`config.mk`:
```
export PLATFORM = asap7
export DESIGN_NAME = exec_stage_mdu
export DESIGN_NICKNAME = d
export VERILOG_FILES = /design/src/rtl/exec_stage_mdu.sv
export SDC_FILE = /design/constraint.sdc
export NUM_CORES = 2
export LEC_CHECK = 0
export CELL_PAD_IN_SITES_DETAIL_PLACEMENT = 0
export CELL_PAD_IN_SITES_GLOBAL_PLACEMENT = 2
export CORE_UTILIZATION = 40
export CORNER = TC
export CTS_CLUSTER_SIZE = 24
export DETAILED_ROUTE_END_ITERATION = 6
export DONT_BUFFER_PORTS = 1
export PLACE_DENSITY_LB_ADDON = 0.1
export SLEW_MARGIN = 0
export SYNTH_ARGS = -nofsm -noshare
export SYNTH_HDL_FRONTEND = slang
export SYNTH_SLANG_ARGS = --single-unit
export TNS_END_PERCENT = 100
```
`constraint.sdc`:
```
# times in ps, capacitances in fF
create_clock -name clk -period 1245 [get_ports clk]
set_input_delay 124.5 -clock clk [delete_from_list [all_inputs] [get_ports clk]]
set_output_delay 124.5 -clock clk [all_outputs]
set_load 2 [all_outputs]
```
`src/rtl/exec_stage_mdu.sv`:
```
// Execute stage: single-cycle ALU/branch unit plus an iterative
// radix-2 multiply/divide unit behind valid/ready handshakes.
module exec_stage_mdu #(
    parameter int XLEN       = 32,
    parameter int REG_ADDR_W = 4
) (
    input  logic                  clk,
    input  logic                  rst,
    input  logic                  flush,
    input  logic                  in_valid,
    output logic                  in_ready,
    input  logic [XLEN-1:0]       in_pc,
    input  logic [3:0]            in_alu_op,
    input  logic [XLEN-1:0]       in_rs1,
    input  logic [XLEN-1:0]       in_rs2,
    input  logic [XLEN-1:0]       in_imm,
    input  logic                  in_use_imm,
    input  logic                  in_mem_read,
    input  logic                  in_mem_write,
    input  logic                  in_branch,
    input  logic                  in_reg_write,
    input  logic [REG_ADDR_W-1:0] in_rd,
    output logic                  out_valid,
    input  logic                  out_ready,
    output logic [XLEN-1:0]       out_result,
    output logic [XLEN-1:0]       out_store_data,
    output logic [REG_ADDR_W-1:0] out_rd,
    output logic                  out_reg_write,
    output logic                  out_mem_read,
    output logic                  out_mem_write,
    output logic                  out_branch_taken,
    output logic [XLEN-1:0]       out_branch_target,
    output logic                  busy
);
    localparam int SW = $clog2(XLEN);
    localparam int CW = SW + 1;

    typedef enum logic {IDLE, BUSY} state_t;
    state_t r_state, w_state_n;

    logic [CW-1:0]         r_cnt;
    logic [XLEN-1:0]       r_hi, r_lo, r_opd, r_sd;
    logic                  r_div, r_sel_hi, r_rw;
    logic [REG_ADDR_W-1:0] r_rd;

    logic [XLEN-1:0] w_b, w_alu, w_target;
    logic [SW-1:0]   w_sh;
    logic            w_taken, w_mc, w_accept, w_done;

    assign w_b  = in_use_imm ? in_imm : in_rs2;
    assign w_sh = w_b[SW-1:0];

    // MDU opcodes yield 0 on the single-cycle path (branch/memory forms only)
    always_comb begin
        w_alu = '0;
        case (in_alu_op)
            4'h0:    w_alu = in_rs1 + w_b;
            4'h1:    w_alu = in_rs1 - w_b;
            4'h2:    w_alu = in_rs1 << w_sh;
            4'h3:    w_alu = XLEN'($signed(in_rs1) < $signed(w_b));
            4'h4:    w_alu = XLEN'(in_rs1 < w_b);
            4'h5:    w_alu = in_rs1 ^ w_b;
            4'h6:    w_alu = in_rs1 >> w_sh;
            4'h7:    w_alu = $signed(in_rs1) >>> w_sh;
            4'h8:    w_alu = in_rs1 | w_b;
            4'h9:    w_alu = in_rs1 & w_b;
            default: w_alu = '0;
        endcase
    end

    always_comb begin
        w_taken = 1'b0;
        if (in_branch) begin
            case (in_alu_op[2:0])
                3'b000:  w_taken = (in_rs1 == in_rs2);
                3'b001:  w_taken = (in_rs1 != in_rs2);
                3'b100:  w_taken = ($signed(in_rs1) < $signed(in_rs2));
                3'b101:  w_taken = ($signed(in_rs1) >= $signed(in_rs2));
                3'b110:  w_taken = (in_rs1 < in_rs2);
                3'b111:  w_taken = (in_rs1 >= in_rs2);
                default: w_taken = 1'b0;
            endcase
        end
    end

    assign w_target = w_taken ? (in_pc + in_imm) : '0;

    assign w_mc = (in_alu_op >= 4'hA) && (in_alu_op <= 4'hD)
                  && !in_branch && !in_mem_read && !in_mem_write;

    assign in_ready = (r_state == IDLE) && !flush && (!out_valid || out_ready);
    assign w_accept = in_valid && in_ready;
    assign w_done   = (r_state == BUSY) && (r_cnt == CW'(1));
    assign busy     = (r_state == BUSY);

    // Multiply: {hi,lo} is the running product, lo starts as the multiplier
    logic [XLEN:0]   w_msum;
    logic [XLEN-1:0] w_mhi, w_mlo;
    assign w_msum = {1'b0, r_hi} + (r_lo[0] ? {1'b0, r_opd} : '0);
    assign w_mhi  = w_msum[XLEN:1];
    assign w_mlo  = {w_msum[0], r_lo[XLEN-1:1]};

    // Divide: hi is the partial remainder, lo shifts dividend out/quotient in
    logic [XLEN:0]   w_shift, w_diff;
    logic            w_ge;
    logic [XLEN-1:0] w_dhi, w_dlo, w_nhi, w_nlo, w_mdu_res;
    assign w_shift = {r_hi, r_lo[XLEN-1]};
    assign w_diff  = w_shift - {1'b0, r_opd};
    assign w_ge    = (w_shift >= {1'b0, r_opd});
    assign w_dhi   = w_ge ? w_diff[XLEN-1:0] : w_shift[XLEN-1:0];
    assign w_dlo   = {r_lo[XLEN-2:0], w_ge};

    assign w_nhi     = r_div ? w_dhi : w_mhi;
    assign w_nlo     = r_div ? w_dlo : w_mlo;
    assign w_mdu_res = r_sel_hi ? w_nhi : w_nlo;

    always_ff @(posedge clk or posedge rst) begin
        if (rst) r_state <= IDLE;
        else     r_state <= w_state_n;
    end

    always_comb begin
        w_state_n = r_state;
        if (flush) begin
            w_state_n = IDLE;
        end else begin
            case (r_state)
                IDLE:    if (w_accept && w_mc) w_state_n = BUSY;
                BUSY:    if (w_done) w_state_n = IDLE;
                default: w_state_n = IDLE;
            endcase
        end
    end

    always_ff @(posedge clk or posedge rst) begin
        if (rst) begin
            r_cnt             <= '0;
            r_hi              <= '0;
            r_lo              <= '0;
            r_opd             <= '0;
            r_sd              <= '0;
            r_div             <= 1'b0;
            r_sel_hi          <= 1'b0;
            r_rw              <= 1'b0;
            r_rd              <= '0;
            out_valid         <= 1'b0;
            out_result        <= '0;
            out_store_data    <= '0;
            out_rd            <= '0;
            out_reg_write     <= 1'b0;
            out_mem_read      <= 1'b0;
            out_mem_write     <= 1'b0;
            out_branch_taken  <= 1'b0;
            out_branch_target <= '0;
        end else if (flush) begin
            out_valid <= 1'b0;
            r_cnt     <= '0;
        end else begin
            if (w_accept && w_mc) begin
                r_cnt    <= CW'(XLEN);
                r_hi     <= '0;
                r_lo     <= in_alu_op[2] ? in_rs1 : w_b;
                r_opd    <= in_alu_op[2] ? w_b : in_rs1;
                r_div    <= in_alu_op[2];
                r_sel_hi <= in_alu_op[0];
                r_sd     <= in_rs2;
                r_rd     <= in_rd;
                r_rw     <= in_reg_write;
            end else if (r_state == BUSY) begin
                r_cnt <= r_cnt - CW'(1);
                r_hi  <= w_nhi;
                r_lo  <= w_nlo;
            end

            if (w_accept && !w_mc) begin
                out_valid         <= 1'b1;
                out_result        <= w_alu;
                out_store_data    <= in_rs2;
                out_rd            <= in_rd;
                out_reg_write     <= in_reg_write;
                out_mem_read      <= in_mem_read;
                out_mem_write     <= in_mem_write;
                out_branch_taken  <= w_taken;
                out_branch_target <= w_target;
            end else if (w_done) begin
                out_valid         <= 1'b1;
                out_result        <= w_mdu_res;
                out_store_data    <= r_sd;
                out_rd            <= r_rd;
                out_reg_write     <= r_rw;
                out_mem_read      <= 1'b0;
                out_mem_write     <= 1'b0;
                out_branch_taken  <= 1'b0;
                out_branch_target <= '0;
            end else if (out_valid && out_ready) begin
                out_valid <= 1'b0;
            end
        end
    end
endmodule

```
# Word-level counts from Yosys, hierarchy flattened
# Cells that the tools add are included.
word_totals:
  register_bits: 247
  wordCells: 127
op_classes:
  n_shift: 3
  n_mux: 41
  n_reduce_logical: 27
  addsub: 6
  n_eq_ne: 17
  magnitude_cmp: 9
  n_bitwise: 5
op_table:
  columns: ["op", "n"]
  rows:
  - ["32-bit two-way mux", 19]
  - ["32-bit case mux with 10 select lines", 1]
  - ["32-bit < comparator", 4]
  - ["32-bit adder", 2]
  - ["32-bit >= comparator", 2]
  - ["32-bit subtractor", 2]
  - ["32-bit by 32-bit adder with 33-bit output", 1]
  - ["33-bit by 32-bit >= comparator with 1-bit output", 1]
  - ["32-bit AND", 1]
  - ["32-bit equality test", 1]
  - ["32-bit != test", 1]
  - ["32-bit bitwise OR", 1]
  - ["32-bit by 5-bit << shifter with 32-bit output", 1]
  - ["32-bit by 5-bit right shift with 32-bit output", 1]
  - ["32-bit by 5-bit >>> shifter with 32-bit output", 1]
  - ["32-bit bitwise XOR", 1]
  - ["6-bit two-way mux", 3]
  - ["4-bit by 3-bit equality test with 1-bit output, second input constant", 4]
  - ["1-bit two-way mux", 14]
  - ["3-bit equality test, second input constant", 4]
  - ["1-bit logical AND", 11]
  - ["4-bit by 2-bit equality test with 1-bit output, second input constant", 2]
  - ["4-bit equality test, second input constant", 2]
  - ["4-bit two-way mux", 2]
  - ["other kinds (17)", 26]

# Longest topological paths before layout
logic_depth:
  word_depth: 9
  depth_mapped: 18
  ltp_nobuf: 15

# Least setup slack after synthesis
# OpenSTA, ideal clock, no wires.
synth_timing:
  path_type: "input -> register"
  startpoint: "input in_use_imm"
  endpoint: "register out_result[26]"
  path_buffers: 6
  arrival_time_ps: 633.5
  required_ps: 1224.2
  stages: 18
  slack_ps: 590.6
  setup_time_ps: 20.8
  cell_sequence: "BUFx6f > BUFx12f > OA21x2 > BUFx3 > INVx2 > BUFx2 > BUFx2 > BUFx2 > FAx1 > MAJx2 > MAJx2 > AO21x1 > AO21x1 > OA21x2 > AO21x1 > XNOR2x2 > AND2x2 > OA222x2"
synth_between:
  elab_chain_len: 4
  word_cells_on_any_way: 11
synth_lines:
  columns: ["item", "line_no", "rtl"]
  rows:
  - ["start: declaration", "17", "input logic in_use_imm,"]
  - ["32-bit two-way mux *", "50", "assign w_b = in_use_imm ? in_imm : in_rs2;"]
  - ["32-bit subtractor (tied with other cells)", "58", "4'h1: w_alu = in_rs1 - w_b;"]
  - ["32-bit case mux with 10 select lines *", "56", "case (in_alu_op)"]
  - ["32-bit two-way mux *", "175", "if (w_accept && !w_mc) begin"]
  - ["end signal: assignment", "177", "out_result <= w_alu;"]
  - ["end signal: assignment", "187", "out_result <= w_mdu_res;"]
  - ["end: declaration", "25", "output logic [XLEN-1:0] out_result,"]
# Every way passes the cells marked *; elsewhere a longest branch is shown, timed or not.
# A chain may end at the register's enable or synchronous reset.

# Worst setup path after layout
layout_timing:
  startpoint: "register r_opd[0]"
  endpoint: "register out_result[10]"
layout_between:
  elab_chain_len: 6
  word_cells_on_any_way: 9
layout_lines:
  columns: ["item", "line_no", "rtl"]
  rows:
  - ["start: declaration", "42", "logic [XLEN-1:0] r_hi, r_lo, r_opd, r_sd;"]
  - ["start signal: assignment", "163", "r_opd <= in_alu_op[2] ? w_b : in_rs1;"]
  - ["32-bit two-way mux (tied with other cells)", "99", "assign w_msum = {1'b0, r_hi} + (r_lo[0] ? {1'b0, r_opd} : '0);"]
  - ["32-bit by 32-bit adder with 33-bit output / 32-bit two-way mux (equally long branches)", "99, 110", null]
  - ["32-bit two-way mux *", "113", "assign w_nhi = r_div ? w_dhi : w_mhi;"]
  - ["32-bit two-way mux *", "115", "assign w_mdu_res = r_sel_hi ? w_nhi : w_nlo;"]
  - ["32-bit two-way mux *", "185", "end else if (w_done) begin"]
  - ["32-bit two-way mux *", "175", null]
# Every way passes the cells marked *; elsewhere a longest branch is shown, timed or not. The select of a mux whose other input is x is not followed.

==> metrics.csv <==
metric,value,unit
diodes,0,
power_density,2990,mW/mm2
core,0.001202,mm2
tightestPinTransition,322.1,ps
required,1315,ps
fmax,1494,MHz
avgRoutedWirePerCell,3.974,um
cts_buffers,18,
critPathMaxFanout,23,
antenna_left,0,
clkTransAtPathRegs,18,ps
cts_resized,0,
maxCapViolCount,0,
grt_setup_unrepaired,no,
root_buffer,BUFx8,
die-area,0.001357,mm2
grt_max_degree,111,
synth_flop_cell,DFFASRHQNx1,
ff_latch_area,93.63,um2
start_kind,register,
fp-row-count,128,
die_w,36.84,um
synth_cells,4007,
status,finished with violations,
cts.sinks,247,
grt_overflow_total,0,
port_buffers,0,
synth.yosys.warnings,1,
route.detailed.drc,0,
layout.nets,4111,
ios,253,
fin_worst_skew,11.46,ps
drt_first_pass_iters,7,
cts_tree,built,
routed_via_density,9.466,
synth_cell_types,50,
yosysSeqAreaShare,0.1928,
synth-seq-cells,247,
wirelength,17.06,mm
finalCriticalPeriod,669.3,ps
avgSynthCellArea,0.1212,um2
postCtsSetupBuffers,0,
syn_area,485.5,um2
gp_congestion,0.6530,
hold-worst-slack,23.31,ps
clock_latency,95,ps
final-setup-viol-count,0,
end_kind,register,
hold_viol_final,0,
fin_setup_tns,0,ps
htreeDepth,1,
grt_use_total,0.1441,
slew_headroom,-0.006543,
report.final.slew_viol_count,7,
violations,slew limit,
leakagePower,355.8,nW
async_reset_ff_frac,1.000,
vdd_drop_max,1.091,mV
grt_pass1_wl,23.61,mm
cp.arrival,739,ps
cts.path.max_buffers,3,
drive_above_1_share,0.3762,
fillers,6486,
initial_core_util,0.4040,
worstSetupPathType,reg2reg,
first_global_vias,34120,
holdBufCountCts,0,
num_vias,40630,
hpwlAfterDp,13.04,mm
fin_crit_sh,0.5376,
drt_iter0_markers,1110,
dieHeight,36.84,um
multiInputGateArea,353.5,um2
hold_class,in2reg,
layout-area-overhead-vs-synth,0.8918,%
-- power by group --
group          internal (mW)  total [mW]  switching (mW)
Clock                  0.115       0.214          0.0989
Combinational          0.438       0.899           0.460
Sequential             0.274       0.353          0.0784
Total                  0.827        1.46           0.637
-- flip-flops by register name, indices dropped and copies added (netlist names), 4 cells and up --
name and flops:
r_lo 32, r_cnt 6, out_branch_target 32, out_result 32
r_hi 32, r_opd 32, r_rd 4, out_store_data 32
out_rd 4, r_sd 32
-- cell type report --
cell class                      count  area share
Tie cell                          247     0.02205
Timing Repair Buffer               34    0.006786
Sequential cell                   247      0.1911
Clock inverter                      7    0.001369
Inverter                          270     0.02435
Clock buffer                       25     0.01360
Multi-Input combinational cell   3141      0.7216
Tap cell                          321     0.01911
-- stage by stage --
step                instance area [um2]    util  std cells  total power [mW]  setup WS [ps]
detailed placement                482.5  0.4015       4260             1.247          523.1
finish                            489.9  0.4076       4292             1.465          575.7
global placement                  482.5  0.4015       4260             1.250          520.9
CTS                               489.9  0.4076       4292             1.462          582.3
global route                      489.9  0.4076       4292             1.515          558.7
floorplan                         496.3       -       4253             1.160          439.5
-- critical path, stage by stage, from the launching register on --
cell         delay (ps)
DFFASRHQNx1          87
INVx1                21
AND2x2               27
FAx1                 33
INVx1                22
FAx1                 36
MAJx2                34
OA211x2              32
OAI21x1              16
AO21x1               29
AO21x1               35
OAI21x1              73
BUFx3                63
AND2x2               32
XNOR2x2              36
OA211x2              34
OAI22x1              16
-- per-layer routing --
metal	routed length [um]	part of all wire	track usage
M6	2	0.00012	0
M4	1506	0.088	0.03436
M3	8061	0.47	0.2889
M5	804	0.047	0.03932
M2	6657	0.39	0.3387
M7	23	0.0013	0.001714
-- cell usage after synthesis (50+ instances only) --
cell	n	area, um2
AO21x1	498	43.57
AND2x2	362	31.67
BUFx2	318	23.18
NAND2x1	269	23.53
INVx1	268	11.72
DFFASRHQNx1	247	93.63
OA211x2	241	28.11
XNOR2x2	231	37.05
OA21x2	195	19.90
MAJx2	131	17.19
AO221x1	127	18.52
AND3x1	125	10.94
NOR2x1	124	10.85
AOI21x1	91	10.61
XOR2x2	85	13.63
AO22x1	82	10.76
OR3x1	77	6.736
OAI21x1	72	8.398
OR2x2	71	6.211
AO32x1	59	6.882
AND4x1	50	5.103
-- cells in the final DEF, fill, tap and decap left out, types with 7 or more instances in the layout --
cell type,count
AND2x2,362
AND3x1,125
AND4x1,50
AO211x2,46
AO21x1,493
AO221x1,127
AO22x1,82
AO31x2,24
AO32x1,59
AOI211x1,28
AOI21x1,91
AOI221x1,9
AOI22x1,10
BUFx16f,16
BUFx3,28
DFFASRHQNx1,247
INVx1,266
MAJx2,131
NAND2x1,269
NAND3x1,7
NOR2x1,124
OA211x2,241
OA21x2,195
OA22x2,12
OA31x2,10
OAI21x1,72
OAI22x1,37
OR2x2,71
OR3x1,77
OR4x1,28
OR5x1,10
TIEHIx1,247
XNOR2x2,231
XOR2x2,85
-- path summary, 6_finish.rpt --
check / from / to / slack [ps] / cells past startpoint
setup / recovery: r_opd[0] / out_result[10] / 576 / 16
hold / removal: flush / r_cnt[2] / 23 / 1
setup reg to reg: r_opd[0] / out_result[10] / 576 / 16
hold reg to reg: out_branch_target[10] / out_branch_target[10] / 56 / 1
max in group asynchronous: rst / r_sd[13] / 1018 / 2
min in group asynchronous: rst / r_opd[26] / 26 / 1
-- cells by family (layout without fill, tap and decap cells) --
kind of cell	after synthesis	count (layout)	synth area share
xor gates and xnor gates	318	318	0.1051
DFF	247	247	0.1928
buffers and inverters	618	336	0.07918
adders and majority gates	137	137	0.03793
and+or+nand+nor	1137	1137	0.2103
AOI/OAI and AO/OA	1549	1549	0.3746
other	1	247	0.00009008
(Power assumes the default switching activity.)
